`src/rtl/lsu_pkg.sv`:
```
// Shared load/store encodings and FSM state type for the load/store unit and the decoder.
package lsu_pkg;

    localparam int unsigned DATA_W = 32;

    localparam logic [2:0] F3_B  = 3'b000;
    localparam logic [2:0] F3_H  = 3'b001;
    localparam logic [2:0] F3_W  = 3'b010;
    localparam logic [2:0] F3_BU = 3'b100;
    localparam logic [2:0] F3_HU = 3'b101;

    typedef enum logic [1:0] {
        ST_IDLE,
        ST_READ,
        ST_WRITE,
        ST_RESP
    } lsu_state_t;

endpackage

```
`src/rtl/load_store_align.sv`:
```
// Combinational request checking, little-endian load extraction/extension and
// sub-word store merge into a full memory word.
module load_store_align
    import lsu_pkg::*;
(
    input  logic              we,
    input  logic [2:0]        funct3,
    input  logic [1:0]        addr_lo,
    input  logic [DATA_W-1:0] word,
    input  logic [DATA_W-1:0] wdata,
    output logic              misaligned,
    output logic              illegal,
    output logic [DATA_W-1:0] load_data,
    output logic [DATA_W-1:0] store_word
);

    logic [4:0]        sh_b;
    logic [4:0]        sh_h;
    logic [7:0]        lane_b;
    logic [15:0]       lane_h;
    logic [DATA_W-1:0] mask;

    always_comb begin
        sh_b       = {addr_lo, 3'b000};
        sh_h       = {addr_lo[1], 4'b0000};
        lane_b     = 8'(word >> sh_b);
        lane_h     = 16'(word >> sh_h);
        misaligned = 1'b0;
        illegal    = 1'b0;
        load_data  = '0;
        mask       = '0;
        store_word = wdata;
        case (funct3)
            F3_B: begin
                load_data  = {{24{lane_b[7]}}, lane_b};
                mask       = DATA_W'(32'h0000_00FF) << sh_b;
                store_word = (word & ~mask) | (DATA_W'(wdata[7:0]) << sh_b);
            end
            F3_H: begin
                misaligned = addr_lo[0];
                load_data  = {{16{lane_h[15]}}, lane_h};
                mask       = DATA_W'(32'h0000_FFFF) << sh_h;
                store_word = (word & ~mask) | (DATA_W'(wdata[15:0]) << sh_h);
            end
            F3_W: begin
                misaligned = (addr_lo != 2'b00);
                load_data  = word;
            end
            F3_BU: begin
                illegal   = we;
                load_data = {24'b0, lane_b};
            end
            F3_HU: begin
                illegal    = we;
                misaligned = addr_lo[0];
                load_data  = {16'b0, lane_h};
            end
            default: illegal = 1'b1;
        endcase
    end

endmodule

```
`src/rtl/load_store_unit.sv`:
```
// Load/store unit: turns byte/halfword/word requests into word-wide data_memory
// accesses, using read-modify-write for sub-word stores.
module load_store_unit
    import lsu_pkg::*;
#(
    parameter int unsigned ADDR_W = 32
) (
    input  logic              clk,
    input  logic              rst,
    input  logic              req_valid,
    output logic              req_ready,
    input  logic              req_we,
    input  logic [2:0]        req_funct3,
    input  logic [ADDR_W-1:0] req_addr,
    input  logic [DATA_W-1:0] req_wdata,
    output logic              resp_valid,
    input  logic              resp_ready,
    output logic [DATA_W-1:0] resp_data,
    output logic              resp_err,
    output logic              mem_read,
    output logic              mem_write,
    output logic [ADDR_W-1:0] mem_addr,
    output logic [DATA_W-1:0] mem_wdata,
    input  logic [DATA_W-1:0] mem_rdata
);

    lsu_state_t        state_q, state_d;
    logic              pend_q, pend_d;
    logic              we_q;
    logic [2:0]        f3_q;
    logic [ADDR_W-1:0] addr_q;
    logic [DATA_W-1:0] wdata_q;

    logic              mem_read_q, mem_read_d;
    logic              mem_write_q, mem_write_d;
    logic [ADDR_W-1:0] mem_addr_q, mem_addr_d;
    logic [DATA_W-1:0] mem_wdata_q, mem_wdata_d;
    logic              resp_valid_q, resp_valid_d;
    logic [DATA_W-1:0] resp_data_q, resp_data_d;
    logic              resp_err_q, resp_err_d;

    logic              accept;
    logic              misaligned;
    logic              illegal;
    logic [DATA_W-1:0] load_data;
    logic [DATA_W-1:0] store_word;
    logic [ADDR_W-1:0] word_addr;

    load_store_align u_align (
        .we         (we_q),
        .funct3     (f3_q),
        .addr_lo    (addr_q[1:0]),
        .word       (mem_rdata),
        .wdata      (wdata_q),
        .misaligned (misaligned),
        .illegal    (illegal),
        .load_data  (load_data),
        .store_word (store_word)
    );

    assign word_addr = {addr_q[ADDR_W-1:2], 2'b00};
    assign req_ready = (state_q == ST_IDLE) && !pend_q && !rst;
    assign accept    = req_valid && req_ready;

    // A latched request is decoded in the cycle after acceptance (pend_q), so all
    // strobes and response fields below come straight from flops.
    always_comb begin
        state_d      = state_q;
        pend_d       = pend_q;
        mem_read_d   = 1'b0;
        mem_write_d  = 1'b0;
        mem_addr_d   = '0;
        mem_wdata_d  = '0;
        resp_valid_d = resp_valid_q;
        resp_data_d  = resp_data_q;
        resp_err_d   = resp_err_q;
        case (state_q)
            ST_IDLE: begin
                if (pend_q) begin
                    pend_d = 1'b0;
                    if (misaligned || illegal) begin
                        state_d      = ST_RESP;
                        resp_valid_d = 1'b1;
                        resp_err_d   = 1'b1;
                        resp_data_d  = '0;
                    end else if (!we_q || (f3_q != F3_W)) begin
                        state_d    = ST_READ;
                        mem_read_d = 1'b1;
                        mem_addr_d = word_addr;
                    end else begin
                        state_d     = ST_WRITE;
                        mem_write_d = 1'b1;
                        mem_addr_d  = word_addr;
                        mem_wdata_d = wdata_q;
                    end
                end else if (accept) begin
                    pend_d = 1'b1;
                end
            end
            ST_READ: begin
                if (we_q) begin
                    state_d     = ST_WRITE;
                    mem_write_d = 1'b1;
                    mem_addr_d  = word_addr;
                    mem_wdata_d = store_word;
                end else begin
                    state_d      = ST_RESP;
                    resp_valid_d = 1'b1;
                    resp_err_d   = 1'b0;
                    resp_data_d  = load_data;
                end
            end
            ST_WRITE: begin
                state_d      = ST_RESP;
                resp_valid_d = 1'b1;
                resp_err_d   = 1'b0;
                resp_data_d  = '0;
            end
            ST_RESP: begin
                if (resp_ready) begin
                    state_d      = ST_IDLE;
                    resp_valid_d = 1'b0;
                    resp_err_d   = 1'b0;
                    resp_data_d  = '0;
                end
            end
            default: state_d = ST_IDLE;
        endcase
    end

    always_ff @(posedge clk) begin
        if (rst) begin
            state_q      <= ST_IDLE;
            pend_q       <= 1'b0;
            we_q         <= 1'b0;
            f3_q         <= '0;
            addr_q       <= '0;
            wdata_q      <= '0;
            mem_read_q   <= 1'b0;
            mem_write_q  <= 1'b0;
            mem_addr_q   <= '0;
            mem_wdata_q  <= '0;
            resp_valid_q <= 1'b0;
            resp_data_q  <= '0;
            resp_err_q   <= 1'b0;
        end else begin
            state_q      <= state_d;
            pend_q       <= pend_d;
            mem_read_q   <= mem_read_d;
            mem_write_q  <= mem_write_d;
            mem_addr_q   <= mem_addr_d;
            mem_wdata_q  <= mem_wdata_d;
            resp_valid_q <= resp_valid_d;
            resp_data_q  <= resp_data_d;
            resp_err_q   <= resp_err_d;
            if (accept) begin
                we_q    <= req_we;
                f3_q    <= req_funct3;
                addr_q  <= req_addr;
                wdata_q <= req_wdata;
            end
        end
    end

    // Reset blanks every output in its own cycle so a scheduled write cannot commit.
    assign mem_read   = mem_read_q && !rst;
    assign mem_write  = mem_write_q && !rst;
    assign mem_addr   = rst ? '0 : mem_addr_q;
    assign mem_wdata  = rst ? '0 : mem_wdata_q;
    assign resp_valid = resp_valid_q && !rst;
    assign resp_data  = rst ? '0 : resp_data_q;
    assign resp_err   = resp_err_q && !rst;

endmodule

```
`config.mk`:
```
export PLATFORM = asap7
export DESIGN_NAME = load_store_unit
export DESIGN_NICKNAME = d
export VERILOG_FILES = /design/src/rtl/lsu_pkg.sv /design/src/rtl/load_store_align.sv /design/src/rtl/load_store_unit.sv
export SDC_FILE = /design/constraint.sdc
export NUM_CORES = 1
export LEC_CHECK = 0
export ABC_CLOCK_PERIOD_IN_PS = 750
export BUFFER_PORTS_ARGS = -buffer_cell BUFx2_ASAP7_75t_R
export CAP_MARGIN = 20
export CORE_UTILIZATION = 55
export CORNER = WC
export DETAILED_ROUTE_END_ITERATION = 8
export GPL_ROUTABILITY_DRIVEN = 0
export PLACE_DENSITY = 0.82
export RECOVER_POWER = 100
export SYNTH_ARGS = -nofsm -noshare
export SYNTH_HDL_FRONTEND = slang
export SYNTH_SLANG_ARGS = --single-unit
```
`constraint.sdc`:
```
# times in ps, capacitances in fF
create_clock -name clk -period 750 [get_ports clk]
set_input_delay 37.5 -clock clk [delete_from_list [all_inputs] [get_ports clk]]
set_output_delay 37.5 -clock clk [all_outputs]
set_load 2 [all_outputs]
```
`asap7_excerpts/config.mk`:
```
# Some lines of asap7/config.mk
# The design's config.mk overrides what is set with ?=.
export DONT_USE_CELLS          = *x1p*_ASAP7* *xp*_ASAP7*
export DONT_USE_CELLS          += SDF* ICG*
export IO_PLACER_H             ?= M4
export IO_PLACER_V             ?= M5
export PLACE_DENSITY ?= 0.60
export MIN_ROUTING_LAYER       ?= M2
export MIN_CLK_ROUTING_LAYER   ?= M4
export MAX_ROUTING_LAYER       ?= M7
```
`asap7_excerpts/tech.lef`:
```
# Some lines of asap7/lef/asap7_tech_1x_201209.lef
LAYER M2
  TYPE ROUTING ;
  DIRECTION HORIZONTAL ;
  WIDTH 0.018 ;
  PITCH 0.045 0.036 ;
END M2
LAYER M3
  TYPE ROUTING ;
  DIRECTION VERTICAL ;
  PITCH 0.036 ;
  WIDTH 0.018 ;
END M3
LAYER M4
  TYPE ROUTING ;
  DIRECTION HORIZONTAL ;
  PITCH 0.048 ;
  WIDTH 0.024 ;
END M4
LAYER M5
  TYPE ROUTING ;
  DIRECTION VERTICAL ;
  PITCH 0.048 ;
  WIDTH 0.024 ;
END M5
LAYER M6
  TYPE ROUTING ;
  DIRECTION HORIZONTAL ;
  PITCH 0.064 ;
  WIDTH 0.032 ;
END M6
LAYER M7
  TYPE ROUTING ;
  DIRECTION VERTICAL ;
  PITCH 0.064 ;
  WIDTH 0.032 ;
  TYPE ROUTING ;
  DIRECTION VERTICAL ;
END M7
# Some lines of asap7/lef/asap7sc7p5t_28_R_1x_220121a.lef
SITE asap7sc7p5t
  CLASS CORE ;
  SIZE 0.054 BY 0.270 ;
END asap7sc7p5t
```
`asap7_excerpts/setRC.tcl`:
```
# Some lines of asap7/setRC.tcl
# Resistance in kohm and capacitance in fF, per um of wire. Final timing uses extracted values instead.
set_layer_rc -layer M2 -resistance 4.62311E-02 -capacitance 1.84542E-01
set_layer_rc -layer M3 -resistance 3.63251E-02 -capacitance 1.53955E-01
set_layer_rc -layer M4 -resistance 2.03083E-02 -capacitance 1.89434E-01
set_layer_rc -layer M5 -resistance 1.93005E-02 -capacitance 1.71593E-01
set_layer_rc -layer M6 -resistance 1.18619E-02 -capacitance 1.76146E-01
set_layer_rc -layer M7 -resistance 1.25311E-02 -capacitance 1.47030E-01
set_wire_rc -signal -resistance 3.23151E-02 -capacitance 1.73323E-01
set_wire_rc -clock -resistance 5.13971E-02 -capacitance 1.44549E-01
```
`asap7_excerpts/cells.lib`:
```
/* An excerpt, not the whole library; the values are those that the flow read. Cells: for some kinds
   of gate, the type with the most instances after synthesis of run 1. Some cells of the worst setup
   path after layout of run 1 are included. Delay tables are given for some arcs of that path, cut
   to the rows and columns near its slews and loads. Of an arc's conditions, only those that set its
   delay on the path are kept. The other tables are samples, cut to their first index points. All
   files have the units and conditions of the first. Everything else is left out. */
/* asap7/lib/NLDM/asap7sc7p5t_AO_RVT_SS_nldm_211120.lib.gz */
library (asap7sc7p5t_AO_RVT_SS_nldm_211120) {
  delay_model : table_lookup;
  capacitive_load_unit (1,ff);
  leakage_power_unit : "1pW";
  time_unit : "1ps";
  voltage_unit : "1V";
  nom_temperature : 100;
  nom_voltage : 0.63;
  operating_conditions (PVT_0P63V_100C) {
    process : 1;
    temperature : 100;
    voltage : 0.63;
  }
  cell (AO21x1_ASAP7_75t_R) {
    area : 0.08748;
    leakage_power () {
      value : 1595.57;
    }
    pin (Y) {
      direction : output;
      function : "(A1 * A2) + (B)";
      max_capacitance : 46.08;
    }
    pin (A1) {
      direction : input;
      capacitance : 0.514506;
      rise_capacitance : 0.514506;
      fall_capacitance : 0.50706;
    }
    pin (A2) {
      direction : input;
      capacitance : 0.528252;
      rise_capacitance : 0.528014;
      fall_capacitance : 0.528252;
    }
    pin (B) {
      direction : input;
      capacitance : 0.529141;
      rise_capacitance : 0.525341;
      fall_capacitance : 0.529141;
    }
  }
}
/* asap7/lib/NLDM/asap7sc7p5t_INVBUF_RVT_SS_nldm_220122.lib.gz */
library (asap7sc7p5t_INVBUF_RVT_SS_nldm_211120) {
  lu_table_template (delay_template_7x7_x1) {
    variable_1 : input_net_transition;
    variable_2 : total_output_net_capacitance;
  }
  cell (BUFx2_ASAP7_75t_R) {
    area : 0.0729;
    pin (Y) {
      direction : output;
      function : "A";
      max_capacitance : 92.16;
      timing () {
        related_pin : "A";
        timing_sense : positive_unate;
        timing_type : combinational;
        cell_rise (delay_template_7x7_x1) {
          index_1 ("20, 40, 80");
          index_2 ("23.04, 46.08, 92.16");
          values ( \
            "100.531, 174.337, 321.807", \
            "107.291, 181.112, 328.579", \
            "117.768, 191.583, 339.081" \
          );
        }
        cell_fall (delay_template_7x7_x1) {
          index_1 ("10, 20, 40");
          index_2 ("1.44, 2.88");
          values ( \
            "29.3422, 33.9744", \
            "32.9584, 37.607", \
            "39.9892, 44.6455" \
          );
        }
      }
    }
    pin (A) {
      direction : input;
      capacitance : 0.5065;
      rise_capacitance : 0.5065;
      fall_capacitance : 0.506375;
    }
  }
}
/* asap7/lib/NLDM/asap7sc7p5t_OA_RVT_SS_nldm_211120.lib.gz */
library (asap7sc7p5t_OA_RVT_SS_nldm_211120) {
  lu_table_template (delay_template_7x7_x1) {
    variable_1 : input_net_transition;
    variable_2 : total_output_net_capacitance;
  }
  cell (OA21x2_ASAP7_75t_R) {
    area : 0.10206;
    leakage_power () {
      value : 2495.68;
    }
    pin (Y) {
      direction : output;
      function : "(A1 * B) + (A2 * B)";
      max_capacitance : 92.16;
      timing () {
        related_pin : "B";
        timing_sense : positive_unate;
        timing_type : combinational;
        when : "(A1 * !A2)";
        cell_fall (delay_template_7x7_x1) {
          index_1 ("80, 160");
          index_2 ("1.44, 2.88, 5.76");
          values ( \
            "47.5286, 52.336, 60.3197", \
            "60.8769, 66.2162, 74.7021" \
          );
        }
      }
    }
    pin (A1) {
      direction : input;
      capacitance : 0.513005;
      rise_capacitance : 0.508331;
      fall_capacitance : 0.513005;
    }
    pin (A2) {
      direction : input;
      capacitance : 0.542924;
      rise_capacitance : 0.542924;
      fall_capacitance : 0.542145;
    }
    pin (B) {
      direction : input;
      capacitance : 0.531608;
      rise_capacitance : 0.531608;
      fall_capacitance : 0.525547;
    }
  }
  cell (OAI21x1_ASAP7_75t_R) {
    area : 0.11664;
    pin (Y) {
      direction : output;
      function : "(!A1 * !A2) + (!B)";
      max_capacitance : 46.08;
      timing () {
        related_pin : "B";
        timing_sense : negative_unate;
        timing_type : combinational;
        when : "(!A1 * A2)";
        cell_fall (delay_template_7x7_x1) {
          index_1 ("160, 320");
          index_2 ("0.72, 1.44, 2.88");
          values ( \
            "37.1255, 45.199, 58.4517", \
            "50.0386, 60.8046, 78.3693" \
          );
        }
      }
    }
    pin (A1) {
      direction : input;
      capacitance : 1.02824;
      rise_capacitance : 1.02824;
      fall_capacitance : 1.01848;
    }
    pin (A2) {
      direction : input;
      capacitance : 0.874367;
      rise_capacitance : 0.874367;
      fall_capacitance : 0.872499;
    }
    pin (B) {
      direction : input;
      capacitance : 1.16756;
      rise_capacitance : 1.16664;
      fall_capacitance : 1.16756;
    }
  }
}
/* asap7/lib/NLDM/asap7sc7p5t_SEQ_RVT_SS_nldm_220123.lib */
library (asap7sc7p5t_SEQ_RVT_SS_nldm_220123) {
  lu_table_template (delay_template_7x7) {
    variable_1 : input_net_transition;
    variable_2 : total_output_net_capacitance;
  }
  power_lut_template (passive_power_template_7x1) {
    variable_1 : input_transition_time;
  }
  cell (DFFHQNx1_ASAP7_75t_R) {
    area : 0.2916;
    leakage_power () {
      value : 3148.24;
    }
    pin (QN) {
      direction : output;
      function : "IQN";
      max_capacitance : 46.08;
      timing () {
        related_pin : "CLK";
        timing_sense : non_unate;
        timing_type : rising_edge;
        cell_fall (delay_template_7x7) {
          index_1 ("20, 40");
          index_2 ("2.88, 5.76, 11.52, 23.04");
          values ( \
            "95.7604, 114.813, 145.952, 203.077", \
            "102.591, 121.647, 152.842, 209.916" \
          );
        }
      }
    }
    pin (CLK) {
      direction : input;
      capacitance : 0.446638;
      rise_capacitance : 0.446567;
      fall_capacitance : 0.446638;
      internal_power () {
        when : "(!D * !QN)";
        fall_power (passive_power_template_7x1) {
          index_1 ("5, 10, 20");
          values ( \
            "0.451302, 0.449199, 0.445102" \
          );
        }
      }
    }
    pin (D) {
      direction : input;
      capacitance : 0.524726;
      rise_capacitance : 0.524726;
      fall_capacitance : 0.518657;
    }
    ff (IQN,IQNN) {
      clocked_on : "CLK";
      next_state : "!D";
    }
  }
}
/* asap7/lib/NLDM/asap7sc7p5t_SIMPLE_RVT_SS_nldm_211120.lib.gz */
library (asap7sc7p5t_SIMPLE_RVT_SS_nldm_211120) {
  lu_table_template (delay_template_7x7_x1) {
    variable_1 : input_net_transition;
    variable_2 : total_output_net_capacitance;
  }
  power_lut_template (power_template_7x7_x1) {
    variable_1 : input_transition_time;
    variable_2 : total_output_net_capacitance;
  }
  cell (AND4x1_ASAP7_75t_R) {
    area : 0.10206;
    pin (Y) {
      direction : output;
      function : "(A * B * C * D)";
      max_capacitance : 46.08;
      timing () {
        related_pin : "C";
        timing_sense : positive_unate;
        timing_type : combinational;
        cell_fall (delay_template_7x7_x1) {
          index_1 ("80, 160");
          index_2 ("1.44, 2.88");
          values ( \
            "47.969, 55.5825", \
            "60.0129, 67.9671" \
          );
        }
      }
    }
    pin (A) {
      direction : input;
      capacitance : 0.553061;
      rise_capacitance : 0.552403;
      fall_capacitance : 0.553061;
    }
    pin (B) {
      direction : input;
      capacitance : 0.510941;
      rise_capacitance : 0.510941;
      fall_capacitance : 0.502132;
    }
    pin (C) {
      direction : input;
      capacitance : 0.507309;
      rise_capacitance : 0.507309;
      fall_capacitance : 0.496968;
    }
    pin (D) {
      direction : input;
      capacitance : 0.526481;
      rise_capacitance : 0.526481;
      fall_capacitance : 0.514802;
    }
  }
  cell (NAND2x1_ASAP7_75t_R) {
    area : 0.08748;
    pin (Y) {
      direction : output;
      function : "(!A) + (!B)";
      max_capacitance : 46.08;
      timing () {
        related_pin : "B";
        timing_sense : negative_unate;
        timing_type : combinational;
        cell_rise (delay_template_7x7_x1) {
          index_1 ("10, 20, 40");
          index_2 ("0.72, 1.44, 2.88");
          values ( \
            "13.9611, 18.9133, 28.3629", \
            "17.548, 22.3197, 31.8669", \
            "23.1055, 29.3877, 39.2225" \
          );
        }
      }
    }
    pin (A) {
      direction : input;
      capacitance : 0.924899;
      rise_capacitance : 0.924899;
      fall_capacitance : 0.89242;
    }
    pin (B) {
      direction : input;
      capacitance : 0.924444;
      rise_capacitance : 0.924352;
      fall_capacitance : 0.924444;
    }
  }
  cell (NOR2x1_ASAP7_75t_R) {
    area : 0.08748;
    leakage_power () {
      value : 1352.53;
    }
    pin (Y) {
      direction : output;
      function : "(!A * !B)";
      max_capacitance : 46.08;
      internal_power () {
        related_pin : "B";
        rise_power (power_template_7x7_x1) {
          index_1 ("5, 10");
          index_2 ("0.72, 1.44");
          values ( \
            "0.179063, 0.181669", \
            "0.174262, 0.177388" \
          );
        }
      }
    }
    pin (A) {
      direction : input;
      capacitance : 0.940205;
      rise_capacitance : 0.913092;
      fall_capacitance : 0.940205;
    }
    pin (B) {
      direction : input;
      capacitance : 0.955654;
      rise_capacitance : 0.955654;
      fall_capacitance : 0.953931;
    }
  }
}
```
-- Cells and area after synthesis of run 1, for the excerpt's cell types
- instances and area (cell type ; number ; area (um^2)):
    DFFHQNx1 ; 169 ; 49.280
    NOR2x1 ; 133 ; 11.635
    OA21x2 ; 82 ; 8.369
    OAI21x1 ; 69 ; 8.048
    AO21x1 ; 57 ; 4.986
    BUFx2 ; 53 ; 3.864
    NAND2x1 ; 20 ; 1.750
    AND4x1 ; 3 ; 0.306
    other types (29) ; 260 ; 29.145
    total ; 846 ; 117.384

-- Worst setup path after layout of run 1, arc by arc
Extracted parasitics: loads include the wires, and delays are computed at the effective capacitance, not at the whole load.
- path kind: flip-flop to flip-flop
- clock arrival at the launching flip-flop: 125.3 ps
- arc by arc (cell type ; timing arc ; transitions ; input wire delay (ps) ; input transition (ps) ; output load (fF) ; cell delay (ps) ; output arrival (ps)):
    DFFHQNx1 ; CLK to QN ; rise to fall ; 0.0 ; 25.8 ; 10.65 ; 142.5 ; 267.8
    AND4x1 ; C to Y ; fall to fall ; 1.3 ; 134.6 ; 1.70 ; 57.5 ; 326.6
    NAND2x1 ; B to Y ; fall to rise ; 0.1 ; 25.5 ; 2.65 ; 32.2 ; 359.0
    BUFx2 ; A to Y ; rise to rise ; 0.2 ; 48.6 ; 63.18 ; 220.4 ; 579.7
    OAI21x1 ; B to Y ; rise to fall ; 34.6 ; 504.6 ; 0.89 ; 68.2 ; 682.5
    OA21x2 ; B to Y ; fall to fall ; 0.1 ; 87.1 ; 0.84 ; 46.7 ; 729.3
    BUFx2 ; A to Y ; fall to fall ; 0.1 ; 27.7 ; 0.94 ; 34.0 ; 763.4
- arrival time: 763.5 ps
- required time: 867.9 ps
- slack: 104.4 ps

==> tab_implementation.tex, run 1 <==
\begin{tabular}{lr}
\hline
Metric & Value \\
\hline
\multicolumn{2}{l}{\textbf{Clock tree}} \\
Deepest clock path buffer count & 2 \\
Clock latency on the worst-skew pair & 125 ps \\
TritonCTS Buffers & 17 \\
Root buf cell & BUFx4\_ASAP7\_75t\_R \\
Buffer count from post-CTS setup fixing & 0 \\
CTS tree & done \\
Clk sink count & $\sim$170 \\
Number of H-tree branching levels & 4 \\
Clock-pin slew on the worst setup and hold paths & 26 ps \\
\multicolumn{2}{l}{\textbf{STA}} \\
Minimum clock period after layout & 645.6 ps \\
Share of the clock period used by the worst path after layout & 86.07\% \\
Worst-case hold slack & 4.478 ps \\
\# setup viols final & 0 \\
Relative slew margins & -57.75\% \\
Total negative slack for setup checks & 0 ps \\
Clock skew after layout & 8.180 ps \\
Final Hold Vio Count & 0 \\
Worst-Margin Slew & 504.8 ps \\
Count of pins over their slew limit & about 220 \\
Achievable Freq & 1549 MHz \\
Unrepaired setup endpoints after global routing & false \\
\multicolumn{2}{l}{\textbf{Routing}} \\
Drt initial violations & 257 \\
Remaining antenna violation count after routing & 0 \\
Routed length per placed instance & 2.161 um \\
DRT Wirelength & 2948 um \\
Average vias per placed instance & 7.087 \\
Count of unresolved DRC violations after routing & 0 \\
Iteration count of the initial detailed-routing pass & 5 \\
Via count of the routed design & 9666 \\
\multicolumn{2}{l}{\textbf{Min path}} \\
Worst min path class & input pin to flip-flop \\
Hold depth & 4 \\
\multicolumn{2}{l}{\textbf{Setup path}} \\
Critical Path AT & 764 ps \\
Critical Path Sink Type & flip-flop \\
Logic depth of the worst register-to-register path & 6 \\
Maximum net fanout on the critical path & 63 \\
Critical path buffer and inverter count & 2 \\
Endpoint required time on the critical path & approximately 870 ps \\
Crit-path slowest cell & BUFx2\_ASAP7\_75t\_R \\
Chain of cells forming the critical path & AND4x1 -> NAND2x1 -> BUFx2 -> OAI21x1 -> OA21x2 -> BUFx2 \\
Kind of cell adding the most delay to the critical path & buffers and inverters \\
Crit path largest cell delay & around 220 ps \\
Critical path class & flip-flop to flip-flop \\
Worst setup SP type & flip-flop \\
Total number of cells along the worst setup path & 6 \\
Crit-path most repeated cell & BUFx2\_ASAP7\_75t\_R \\
\multicolumn{2}{l}{\textbf{Pwr}} \\
Internal power consumption & roughly 0.65 mW \\
Portion of total power attributed to the clock network & 22.4\% \\
Relative contribution of sequential cells to total power & a little under two fifths \\
Net switching power & 0.3329 mW \\
Fraction of power consumed by combinational cells & between 40\% and 50\% \\
IR drop worst, VDD & 2.588 mV \\
Static leakage power & 1980 nW \\
Pwr per Cell Area & 6443 nW/um\^{}2 \\
Switching share of total power & 33.63\% \\
\multicolumn{2}{l}{\textbf{Placed design}} \\
Final HPWL from detailed placement & $\sim$1900 um \\
Placed cell area & 128.6 sq um \\
IO buf count & roughly 200 \\
Number of placed instances, taps included & 1082 \\
\multicolumn{2}{l}{\textbf{Synthesis}} \\
Area share of the largest cell type after synthesis & 41.98\% \\
Area contributors post-synth & DFFHQNx1\_ASAP7\_75t\_R 42\%, NOR2x1\_ASAP7\_75t\_R 9.9\%, OA21x2\_ASAP7\_75t\_R 7.1\% \\
Syn Area/Cell & 0.1388 sq um \\
Syn Std Cell Area & 117.4 sq um \\
Count of synthesis-stage warnings from yosys & 1 \\
Proportion of synthesized chip area in sequential cells & 41.98\% \\
Library cell with the largest summed area after synthesis & DFFHQNx1\_ASAP7\_75t\_R \\
\#FFs+latches synth & about 170 \\
Number of distinct library cells after synthesis & 37 \\
Gate count of the mapped netlist & 846 \\
\multicolumn{2}{l}{\textbf{Die}} \\
Die height & 16.61 um \\
Horizontal die dimension & 16.61 um \\
Initial cell density of the core & between 50\% and 60\% \\
Area of the core & 208.6 sq um \\
Number of cell rows & 53 \\
Top-level I/O count & between 200 and 250 \\
DIE AREA & 275.9 sq um \\
\multicolumn{2}{l}{\textbf{Finish}} \\
Summed area of non-filler cells in the final layout & 153.6 sq um \\
Share of cells above drive strength 1 & 52.94\% \\
Non-filler instance count after layout & 1364 \\
Number of nets in the finished design & around 1300 \\
Fraction of the core area covered by cells at the end of the flow & 73.63\% \\
FILL cells & 925 \\
Number of diodes added for antenna fixing & 0 \\
Synthesis-to-layout area growth & 30.87\% \\
\multicolumn{2}{l}{\textbf{Global routing}} \\
Number of global-route vias before repair & just under 9000 \\
M2 demand-to-capacity share in global routing & 28.65\% \\
Global-route layer with the greatest usage & M2 \\
Largest net degree at the start of global routing & 73 \\
Total track usage & 12.61\% \\
GR M3 Demand/Resource & 25.11\% \\
Residual overflow from global routing & 0 \\
M4 global-route usage & 3.756\% \\
Global-route wire length before repair & 4496 um \\
\multicolumn{2}{l}{\textbf{Outcome}} \\
Result of the run & finished, violations left \\
Failing checks & max-slew violations \\
\multicolumn{2}{l}{\textbf{Flow run}} \\
Max-cap viol count & 0 \\
\hline
\end{tabular}
## cells by family (layout without fill, tap and decap cells)
group           after synthesis  count (layout)  synth area share (%)
buf+inv                     127             538                 8.160
compound gates              332             332                 33.19
other cells                   1               2               0.03726
flops                       169             169                 41.98
simple gates                217             217                 16.63
## stage by stage
step | power [mW] | setup WS, ps
6_report | 0.9898 | 104.4
5_1_grt | 1.016 | 84.16
4_1_cts | 0.9717 | 179.3
3_5_place_dp | 0.7144 | 188.2
3_3_place_gp | 0.7099 | 194.9
2_1_floorplan | 0.6908 | 340.9
## layout make-up
type	count	area [sq um]	share of cell area (%)
multi-input cells	549	58.35	37.98
flip-flops and latches	169	49.28	32.08
repair buffers	461	33.77	21.98
clock buffers	23	5.628	3.664
well taps	106	3.091	2.012
inverters	45	1.983	1.291
clock inverters	9	1.429	0.9301
tie cells	2	0.08748	0.05695
## sequential cells by signal (all words and copies together), names as in the netlist
register / cells
we_q: 1
addr_q: 32
resp_err_q: 1
f3_q: 3
wdata_q: 32
resp_valid_q: 1
mem_write_q: 1
resp_data_q: 32
state_q: 2
pend_q: 1
mem_wdata_q: 32
mem_addr_q: 30
mem_read_q: 1
## timing repair
action                                  CTS  global route
hold endpoints to repair                132            42
hold buffers                            224            26
endpoints found under the setup margin    0             0
resized for setup                         0             0
## power by group through the flow
| stage | registers [mW] | clock network (mW) | logic, mW |
|---|---|---|---|
| after global placement | 0.373 | 0 | 0.337 |
| after global routing | 0.371 | 0.227 | 0.418 |
| after floorplan | 0.356 | 0 | 0.335 |
| after CTS | 0.366 | 0.221 | 0.385 |
| after detailed placement | 0.374 | 0 | 0.341 |
| final | 0.368 | 0.221 | 0.401 |
## routing by layer
metal	vias to the layer above	share of wire (%)	wire length, um
M3	724	50	1470
M7	-	0	0
M5	0	4.2	123
M1	3742	-	-
M6	0	0	0
M2	5075	34	1000
M4	125	12	353
## placed cells by master, fill, tap and decap left out, types with 18 or more instances in the layout
cell                  synthesis  final
INVx1_ASAP7_75t_R            44     44
AO21x1_ASAP7_75t_R           57     57
DFFHQNx1_ASAP7_75t_R        169    169
AO22x2_ASAP7_75t_R           32     32
OAI21x1_ASAP7_75t_R          69     69
NAND2x1_ASAP7_75t_R          20     20
NOR2x1_ASAP7_75t_R          133    133
BUFx2_ASAP7_75t_R            53    459
OA21x2_ASAP7_75t_R           82     82
AND2x2_ASAP7_75t_R           18     18
## cell usage after synthesis (all sizes together)
master,number
OA31,1
NAND2,20
OR3,13
AO21,57
OAI22,16
AND3,9
OA21,82
AND5,1
AO221,11
OA211,10
OAI21,69
INV,45
AO211,2
OA22,1
AOI21,12
OR2,13
AO32,8
TIELO,1
OR4,3
AO22,47
AND2,19
NAND3,3
AND4,3
AOI22,5
NOR2,133
DFFHQN,169
OA222,11
BUF,82
## tightest hold or removal path: stages
cell	delay, ps
BUFx2_ASAP7_75t_R	23
BUFx2_ASAP7_75t_R	29
AO22x1_ASAP7_75t_R	32
AO22x2_ASAP7_75t_R	29
## worst paths after layout
kind	slack, ps	start	endpoint
setup / recovery	104	state_q[1]$_SDFFE_PP0P_	wdata_q[13]$_SDFFE_PP0P_
hold / removal	4	mem_rdata[0]	resp_data_q[0]$_SDFFE_PP0P_
setup reg to reg	104	state_q[1]$_SDFFE_PP0P_	wdata_q[13]$_SDFFE_PP0P_
hold reg to reg	79	wdata_q[26]$_SDFFE_PP0P_	mem_wdata_q[26]$_SDFF_PP0_
Power figures use the tool's default switching activity.
==> run 2, diff against run 1 <==
--- a/config.mk
+++ b/config.mk
@@ -5,14 +5,15 @@
 export SDC_FILE = /design/constraint.sdc
 export NUM_CORES = 1
 export LEC_CHECK = 0
-export ABC_CLOCK_PERIOD_IN_PS = 750
+export ABC_AREA = 1
+export ABC_CLOCK_PERIOD_IN_PS = 615
 export BUFFER_PORTS_ARGS = -buffer_cell BUFx2_ASAP7_75t_R
 export CAP_MARGIN = 20
 export CORE_UTILIZATION = 55
 export CORNER = WC
 export DETAILED_ROUTE_END_ITERATION = 8
 export GPL_ROUTABILITY_DRIVEN = 0
-export PLACE_DENSITY = 0.82
+export PLACE_DENSITY = 0.79
 export RECOVER_POWER = 100
 export SYNTH_ARGS = -nofsm -noshare
 export SYNTH_HDL_FRONTEND = slang
==> constraint.sdc (replaced) <==
# times in ps, capacitances in fF
create_clock -name clk -period 615 [get_ports clk]
set_input_delay 30.75 -clock clk [delete_from_list [all_inputs] [get_ports clk]]
set_output_delay 30.75 -clock clk [all_outputs]
set_load 2 [all_outputs]
==> run 2 against run 1 <==
Fmax up 9.7%. The run still ends with max-slew violations unresolved. First-iteration DRC count up 6.2%. Sequential cell count unchanged. Critical path type unchanged.
==> tab_implementation.tex, run 2 <==
\begin{tabular}{lr}
\hline
Metric & Value \\
\hline
\multicolumn{2}{l}{\textbf{Setup path}} \\
Endpoint required time on the critical path & 722 ps (-146 ps) \\
Worst setup SP type & flip-flop \\
Total number of cells along the worst setup path & 6 (unchanged) \\
Critical path class & flip-flop to flip-flop \\
Crit-path slowest cell & BUFx2\_ASAP7\_75t\_R \\
Maximum net fanout on the critical path & 69 (+9.5\%) \\
Crit path largest cell delay & 193 ps (-28 ps) \\
Critical path buffer and inverter count & 3 (+1) \\
Logic depth of the worst register-to-register path & 6 (unchanged) \\
Critical Path Sink Type & flip-flop \\
Crit-path most repeated cell & BUFx2\_ASAP7\_75t\_R \\
Kind of cell adding the most delay to the critical path & buffers and inverters \\
Critical Path AT & 696 ps (-68 ps) \\
Chain of cells forming the critical path & INVx3 -> NOR2x1 -> AND3x1 -> BUFx2 -> AO21x1 -> BUFx2 \\
\multicolumn{2}{l}{\textbf{Min path}} \\
Hold depth & 6 (+2) \\
Worst min path class & input pin to flip-flop \\
\multicolumn{2}{l}{\textbf{Die}} \\
Horizontal die dimension & 19.08 um (+15\%) \\
Area of the core & 284.7 sq um (+36\%) \\
Initial cell density of the core & 56.35\% (+0.088 points) \\
Die height & 19.08 um (+15\%) \\
DIE AREA & 364.0 sq um (+32\%) \\
Top-level I/O count & 205 (unchanged) \\
Number of cell rows & 62 (+17\%) \\
\multicolumn{2}{l}{\textbf{Synthesis}} \\
Number of distinct library cells after synthesis & 29 (-22\%) \\
Area share of the largest cell type after synthesis & 30.71\% (-11 points) \\
Library cell with the largest summed area after synthesis & DFFHQNx1\_ASAP7\_75t\_R \\
Proportion of synthesized chip area in sequential cells & 30.71\% (-11 points) \\
Main flop type after synthesis & DFFHQNx1\_ASAP7\_75t\_R \\
Area contributors post-synth & DFFHQNx1\_ASAP7\_75t\_R 31\%, OAI21x1\_ASAP7\_75t\_R 7.9\%, NOR2x1\_ASAP7\_75t\_R 7.3\% \\
Asr flop ratio synth & 0\% (unchanged) \\
Count of synthesis-stage warnings from yosys & 1 (unchanged) \\
Syn Std Cell Area & 160.5 sq um (+37\%) \\
Dominant cell by count in the synthesized netlist & DFFHQNx1\_ASAP7\_75t\_R \\
Syn Area/Cell & 0.1289 sq um (-7.1\%) \\
\#FFs+latches synth & 169 (unchanged) \\
Most instantiated cells after synthesis & 169 x DFFHQNx1\_ASAP7\_75t\_R, 133 x NOR2x1\_ASAP7\_75t\_R, 119 x AO21x1\_ASAP7\_75t\_R, 113 x INVx1\_ASAP7\_75t\_R, 109 x OAI21x1\_ASAP7\_75t\_R \\
Gate count of the mapped netlist & 1245 (+47\%) \\
\multicolumn{2}{l}{\textbf{STA}} \\
Minimum clock period after layout & 588.5 ps (-57.10 ps) \\
Final Hold Vio Count & 0 (unchanged) \\
Worst-Margin Slew & 402.4 ps (-102.4 ps) \\
Share of the clock period used by the worst path after layout & 95.68\% (+9.6 points) \\
Unrepaired setup endpoints after global routing & false \\
\# setup viols final & 0 (unchanged) \\
Total negative slack for setup checks & 0 ps (unchanged) \\
Clock skew after layout & 14.88 ps (+6.702 ps) \\
Worst-case hold slack & 6.457 ps (+1.979 ps) \\
Achievable Freq & 1699 MHz (+9.7\%) \\
Count of pins over their slew limit & 129 (-41\%) \\
Relative slew margins & -25.74\% (+32 points) \\
\multicolumn{2}{l}{\textbf{Routing}} \\
Routed length per placed instance & 2.226 um (+3.0\%) \\
Amount of wire on M3 after detailed routing & 1952 um (+33\%) \\
Count of unresolved DRC violations after routing & 0 (unchanged) \\
Routed M4 length & 442 um (+25\%) \\
M2 WL & 1426 um (+43\%) \\
Via count of the routed design & 12760 (+32\%) \\
Remaining antenna violation count after routing & 0 (unchanged) \\
DRT Wirelength & 3969 um (+35\%) \\
Iteration count of the initial detailed-routing pass & 4 (-1) \\
Average vias per placed instance & 7.158 (+1.0\%) \\
Drt initial violations & 273 (+6.2\%) \\
\multicolumn{2}{l}{\textbf{Global routing}} \\
Largest net degree at the start of global routing & 73 (unchanged) \\
Residual overflow from global routing & 0 (unchanged) \\
Global-route wire length before repair & 6173 um (+37\%) \\
Total track usage & 13.23\% (+0.62 points) \\
Number of global-route vias before repair & 11900 (+36\%) \\
\multicolumn{2}{l}{\textbf{Clock tree}} \\
CTS tree & done \\
Root buf cell & BUFx4\_ASAP7\_75t\_R \\
Deepest clock path buffer count & 2 (unchanged) \\
Clock latency on the worst-skew pair & 133 ps (+8 ps) \\
Number of H-tree branching levels & 4 (unchanged) \\
TritonCTS Buffers & 17 (unchanged) \\
Clock-pin slew on the worst setup and hold paths & 28 ps (+3 ps) \\
Clk sink count & 169 (unchanged) \\
Buffer count from post-CTS setup fixing & 0 (unchanged) \\
\multicolumn{2}{l}{\textbf{Finish}} \\
Leading cell type in the layout, fill and taps excluded & BUFx2\_ASAP7\_75t\_R \\
Share of cells above drive strength 1 & 38.10\% (-15 points) \\
Commonest cells after routing, fill and taps aside & 478 x BUFx2\_ASAP7\_75t\_R, 168 x DFFHQNx1\_ASAP7\_75t\_R, 134 x NOR2x1\_ASAP7\_75t\_R \\
Number of diodes added for antenna fixing & 0 (unchanged) \\
Synthesis-to-layout area growth & 23.16\% \\
Number of nets in the finished design & 1750 (+30\%) \\
\multicolumn{2}{l}{\textbf{Placed design}} \\
Final HPWL from detailed placement & 2649 um (+40\%) \\
IO buf count & 202 (unchanged) \\
\multicolumn{2}{l}{\textbf{Outcome}} \\
Failing checks & max-slew violations \\
Result of the run & finished, violations left \\
\multicolumn{2}{l}{\textbf{Flow run}} \\
Max-cap viol count & 0 (unchanged) \\
\multicolumn{2}{l}{\textbf{Pwr}} \\
Pwr per Cell Area & 4760 nW/um\^{}2 (-26\%) \\
Static leakage power & 2432 nW (+23\%) \\
IR drop worst, VDD & 2.950 mV (+14\%) \\
\hline
\end{tabular}
==> run 2: changes by cell type after synthesis, moves of 55 or more <==
cell and delta:
AO21x1_ASAP7_75t_R +62, AND3x1_ASAP7_75t_R +88, NAND3x1_ASAP7_75t_R +66, OA21x2_ASAP7_75t_R -58
NAND2x1_ASAP7_75t_R +55, INVx1_ASAP7_75t_R +69
==> run 2: power by group <==
group	internal (mW)	switching (mW)	leakage, nW
clock	0.106	0.114	99.6
sequential	0.309	0.0254	442
combinational	0.137	0.248	1890
total	0.551	0.387	2430
==> run 2: cell families after synthesis <==
kind of cell / count (synthesis) / synth area share, %
AOI/OAI and AO/OA: 363 / 25.19
and+or+nand+nor: 478 / 34.87
DFF: 169 / 30.71
buffers and inverters: 234 / 9.205
other: 1 / 0.02726
==> run 2: layout make-up <==
class | count | area (sq um)
well taps | 124 | 3.616
tie cells | 2 | 0.08748
fillers | 1381 | 87.13
clock inverters | 14 | 2.581
inverters | 120 | 5.555
multi-input cells | 841 | 96.16
flip-flops and latches | 169 | 49.31
repair buffers | 495 | 36.83
clock buffers | 18 | 3.485
==> run 2: path summary, 6_finish.rpt <==
check / startpoint / slack [ps] / endpoint
worst max register to register: pend_q$_SDFFE_PP0P_ / 27 / wdata_q[29]$_SDFFE_PP0P_
worst min-delay path: mem_rdata[2] / 6 / resp_data_q[2]$_SDFFE_PP0P_
worst max-delay path: pend_q$_SDFFE_PP0P_ / 27 / wdata_q[29]$_SDFFE_PP0P_
worst min register to register: addr_q[26]$_SDFFE_PP0P_ / 88 / mem_addr_q[26]$_SDFF_PP0_
==> run 2: timing repair <==
action / in CTS / in global routing
hold buffers: 257 / 2
gates resized for setup: 0 / 0
endpoints found under the hold margin: 114 / 2
==> run 2: layer usage <==
layer	vias to the layer above	share of wire [%]	track usage [%]
M5	2	3.7	3.595
M2	6823	36	30.85
M1	4927	-	-
M7	-	0	0
M4	142	11	3.063
M3	868	49	26.80
M6	0	0	0
==> run 2: through the flow <==
stage / instances / worst slack [ps] / power (mW) / util [%] / instance area [sq um]
final: 1783 / 26.54 / 0.9406 / 69.40 / 197.6
after global routing: 1783 / 9.568 / 0.9666 / 69.40 / 197.6
after CTS: 1781 / 45.26 / 0.9379 / 69.48 / 197.9
after detailed placement: 1492 / 50.61 / 0.6932 / 60.77 / 173.1
after global placement: 1492 / 63.32 / 0.6899 / 60.77 / 173.1
after floorplan: 1246 / 186.8 / 0.6523 / - / 160.5
==> run 2: worst register-to-register path, delay by kind of cell (launching register included) <==
family | cells | stage delay [ps]
compound gates | 1 | 96
simple gates | 2 | 101
buf+inv | 3 | 276
flops | 1 | 96
==> run 3, diff against run 2 <==
--- a/config.mk
+++ b/config.mk
@@ -11,6 +11,7 @@
 export CAP_MARGIN = 20
 export CORE_UTILIZATION = 55
 export CORNER = WC
+export CTS_BUF_LIST = BUFx8_ASAP7_75t_R BUFx16f_ASAP7_75t_R
 export DETAILED_ROUTE_END_ITERATION = 8
 export GPL_ROUTABILITY_DRIVEN = 0
 export PLACE_DENSITY = 0.79
==> run 3 against run 2 <==
The run still ends with max-slew violations unresolved. Critical path depth is the same. Non-clock buffer count is 32 lower. Clock-buffer cell count did not move. Via count is 0.28% lower. Final cell count fell by 1.8%. Worst hold slack worse by 3.6 ps. Largest cell class unchanged.
==> tab_implementation.tex, run 3 (same netlist as run 2, synthesis figures left out) <==
\begin{tabular}{lr}
\hline
Metric & Value \\
\hline
\multicolumn{2}{l}{\textbf{Placed design}} \\
IO buf count & 202 (unchanged) \\
Final HPWL from detailed placement & 2649 um (unchanged) \\
Number of placed instances, taps included & 1492 (unchanged) \\
Placed cell area & 173.1 sq um (unchanged) \\
Placement-stage worst setup slack & 50.61 ps (unchanged) \\
\multicolumn{2}{l}{\textbf{STA}} \\
Unrepaired setup endpoints after global routing & false \\
Relative slew margins & -25.07\% (+0.66 points) \\
Final Hold Vio Count & 0 (unchanged) \\
Achievable Freq & 1649 MHz (-2.9\%) \\
Worst-case hold slack & 2.808 ps (-3.649 ps) \\
Total negative slack for setup checks & 0 ps (unchanged) \\
Minimum clock period after layout & 606.3 ps (+17.80 ps) \\
Worst-Margin Slew & 400.2 ps (-2.127 ps) \\
Worst Setup Slack, final & 8.743 ps (-17.80 ps) \\
Count of pins over their slew limit & 131 (+1.6\%) \\
\# setup viols final & 0 (unchanged) \\
Share of the clock period used by the worst path after layout & 98.58\% (+2.9 points) \\
Clock skew after layout & 12.29 ps (-2.588 ps) \\
\multicolumn{2}{l}{\textbf{Clock tree}} \\
\# hold bufs at CTS & 216 (-16\%) \\
Clk sink count & 169 (unchanged) \\
Root buf cell & BUFx8\_ASAP7\_75t\_R \\
Clock-pin slew on the worst setup and hold paths & 22 ps (-6 ps) \\
Number of H-tree branching levels & 4 (unchanged) \\
\# resized after CTS & 0 (unchanged) \\
Buffer count from post-CTS setup fixing & 0 (unchanged) \\
CTS tree & done \\
Clock latency on the worst-skew pair & 118 ps (-15 ps) \\
Deepest clock path buffer count & 2 (unchanged) \\
TritonCTS Buffers & 17 (unchanged) \\
\multicolumn{2}{l}{\textbf{Routing}} \\
Routed M4 length & 402 um (-9.0\%) \\
Routed length per placed instance & 2.265 um (+1.8\%) \\
Iteration count of the initial detailed-routing pass & 4 (unchanged) \\
Average vias per placed instance & 7.268 (+1.5\%) \\
Via count of the routed design & 12730 (-0.28\%) \\
Drt initial violations & 374 (+37\%) \\
M2 WL & 1451 um (+1.8\%) \\
Count of unresolved DRC violations after routing & 0 (unchanged) \\
Amount of wire on M3 after detailed routing & 1963 um (+0.56\%) \\
DRT Wirelength & 3966 um (about the same) \\
Remaining antenna violation count after routing & 0 (unchanged) \\
\multicolumn{2}{l}{\textbf{Setup path}} \\
Maximum net fanout on the critical path & 43 (-38\%) \\
Worst setup SP type & input pin \\
Endpoint required time on the critical path & 705 ps (-17 ps) \\
Critical path class & input pin to flip-flop \\
Crit path largest cell delay & 169 ps (-24 ps) \\
Chain of cells forming the critical path & BUFx2 -> BUFx2 -> NOR2x1 -> INVx2 -> BUFx4f -> NOR3x2 \\
Crit-path most repeated cell & BUFx2\_ASAP7\_75t\_R \\
Critical Path Sink Type & flip-flop \\
Kind of cell adding the most delay to the critical path & buffers and inverters \\
Critical path buffer and inverter count & 4 (+1) \\
Crit-path slowest cell & BUFx2\_ASAP7\_75t\_R \\
Critical Path AT & 696 ps (about the same) \\
\multicolumn{2}{l}{\textbf{Outcome}} \\
Failing checks & max-slew violations \\
Result of the run & finished, violations left \\
\multicolumn{2}{l}{\textbf{Die}} \\
Top-level I/O count & 205 (unchanged) \\
Number of cell rows & 62 (unchanged) \\
Area of the core & 284.7 sq um (unchanged) \\
Initial cell density of the core & 56.35\% (unchanged) \\
Horizontal die dimension & 19.08 um (unchanged) \\
Die height & 19.08 um (unchanged) \\
DIE AREA & 364.0 sq um (unchanged) \\
\multicolumn{2}{l}{\textbf{Finish}} \\
Leading cell type in the layout, fill and taps excluded & BUFx2\_ASAP7\_75t\_R \\
Non-filler instance count after layout & 1751 (-1.8\%) \\
Summed area of non-filler cells in the final layout & 197.2 sq um (-0.19\%) \\
Share of cells above drive strength 1 & 36.94\% (-1.2 points) \\
Fraction of the core area covered by cells at the end of the flow & 69.27\% (-0.13 points) \\
Number of diodes added for antenna fixing & 0 (unchanged) \\
Commonest cells after routing, fill and taps aside & 445 x BUFx2\_ASAP7\_75t\_R, 168 x DFFHQNx1\_ASAP7\_75t\_R, 133 x NOR2x1\_ASAP7\_75t\_R \\
Synthesis-to-layout area growth & 22.93\% \\
Number of nets in the finished design & 1718 (-1.8\%) \\
\multicolumn{2}{l}{\textbf{Flow run}} \\
Max-cap viol count & 0 (unchanged) \\
\multicolumn{2}{l}{\textbf{Pwr}} \\
Post-layout power & 1.004 mW (+6.7\%) \\
Pwr per Cell Area & 5088 nW/um\^{}2 (+6.9\%) \\
Static leakage power & 2426 nW (-0.23\%) \\
IR drop worst, VDD & 2.908 mV (-1.4\%) \\
\multicolumn{2}{l}{\textbf{Global routing}} \\
Residual overflow from global routing & 0 (unchanged) \\
Largest net degree at the start of global routing & 73 (unchanged) \\
Global-route wire length before repair & 6101 um (-1.2\%) \\
Total track usage & 13.11\% (-0.12 points) \\
Number of global-route vias before repair & 11710 (-1.6\%) \\
\multicolumn{2}{l}{\textbf{Min path}} \\
Worst min path class & input pin to flip-flop \\
\hline
\end{tabular}
run 3: worst min-delay path, delay by kind of cell:
family | cells | cell delay [ps]
buffers and inverters | 3 | 77
AO/OA/AOI/OAI | 1 | 32
run 3: power by group:
group | total, mW | internal, mW | leakage, nW | switching (mW)
Combinational | 0.380 | 0.131 | 1840 | 0.247
Clock | 0.288 | 0.163 | 148 | 0.125
Sequential | 0.336 | 0.310 | 442 | 0.0256
run 3: per-layer routing:
layer | GRT usage [%] | part of all wire (%) | vias up
M6 | 0 | 0 | 0
M1 | - | - | 4862
M4 | 3.300 | 10 | 153
M3 | 26.72 | 49 | 864
M7 | 0 | 0 | -
M2 | 30.19 | 37 | 6847
M5 | 3.482 | 3.8 | 0
run 3: worst paths after layout:
kind	startpoint	end	slack, ps	cells past startpoint
max	rst	mem_addr_q[13]$_SDFF_PP0_	9	6
min	req_addr[0]	addr_q[0]$_SDFFE_PP0P_	3	4
max reg2reg	pend_q$_SDFFE_PP0P_	wdata_q[27]$_SDFFE_PP0P_	28	6
min reg2reg	addr_q[26]$_SDFFE_PP0P_	mem_addr_q[26]$_SDFF_PP0_	88	1
run 3: cell type report:
cell class                      instances  area (sq um)
Tap cell                              124         3.616
Tie cell                                2       0.08748
Inverter                              120         5.526
Multi-Input combinational cell        841         96.21
Sequential cell                       169         49.31
Clock buffer                           18         5.482
Fill cell                            1391         87.51
Timing Repair Buffer                  463         34.42
Clock inverter                         14         2.581
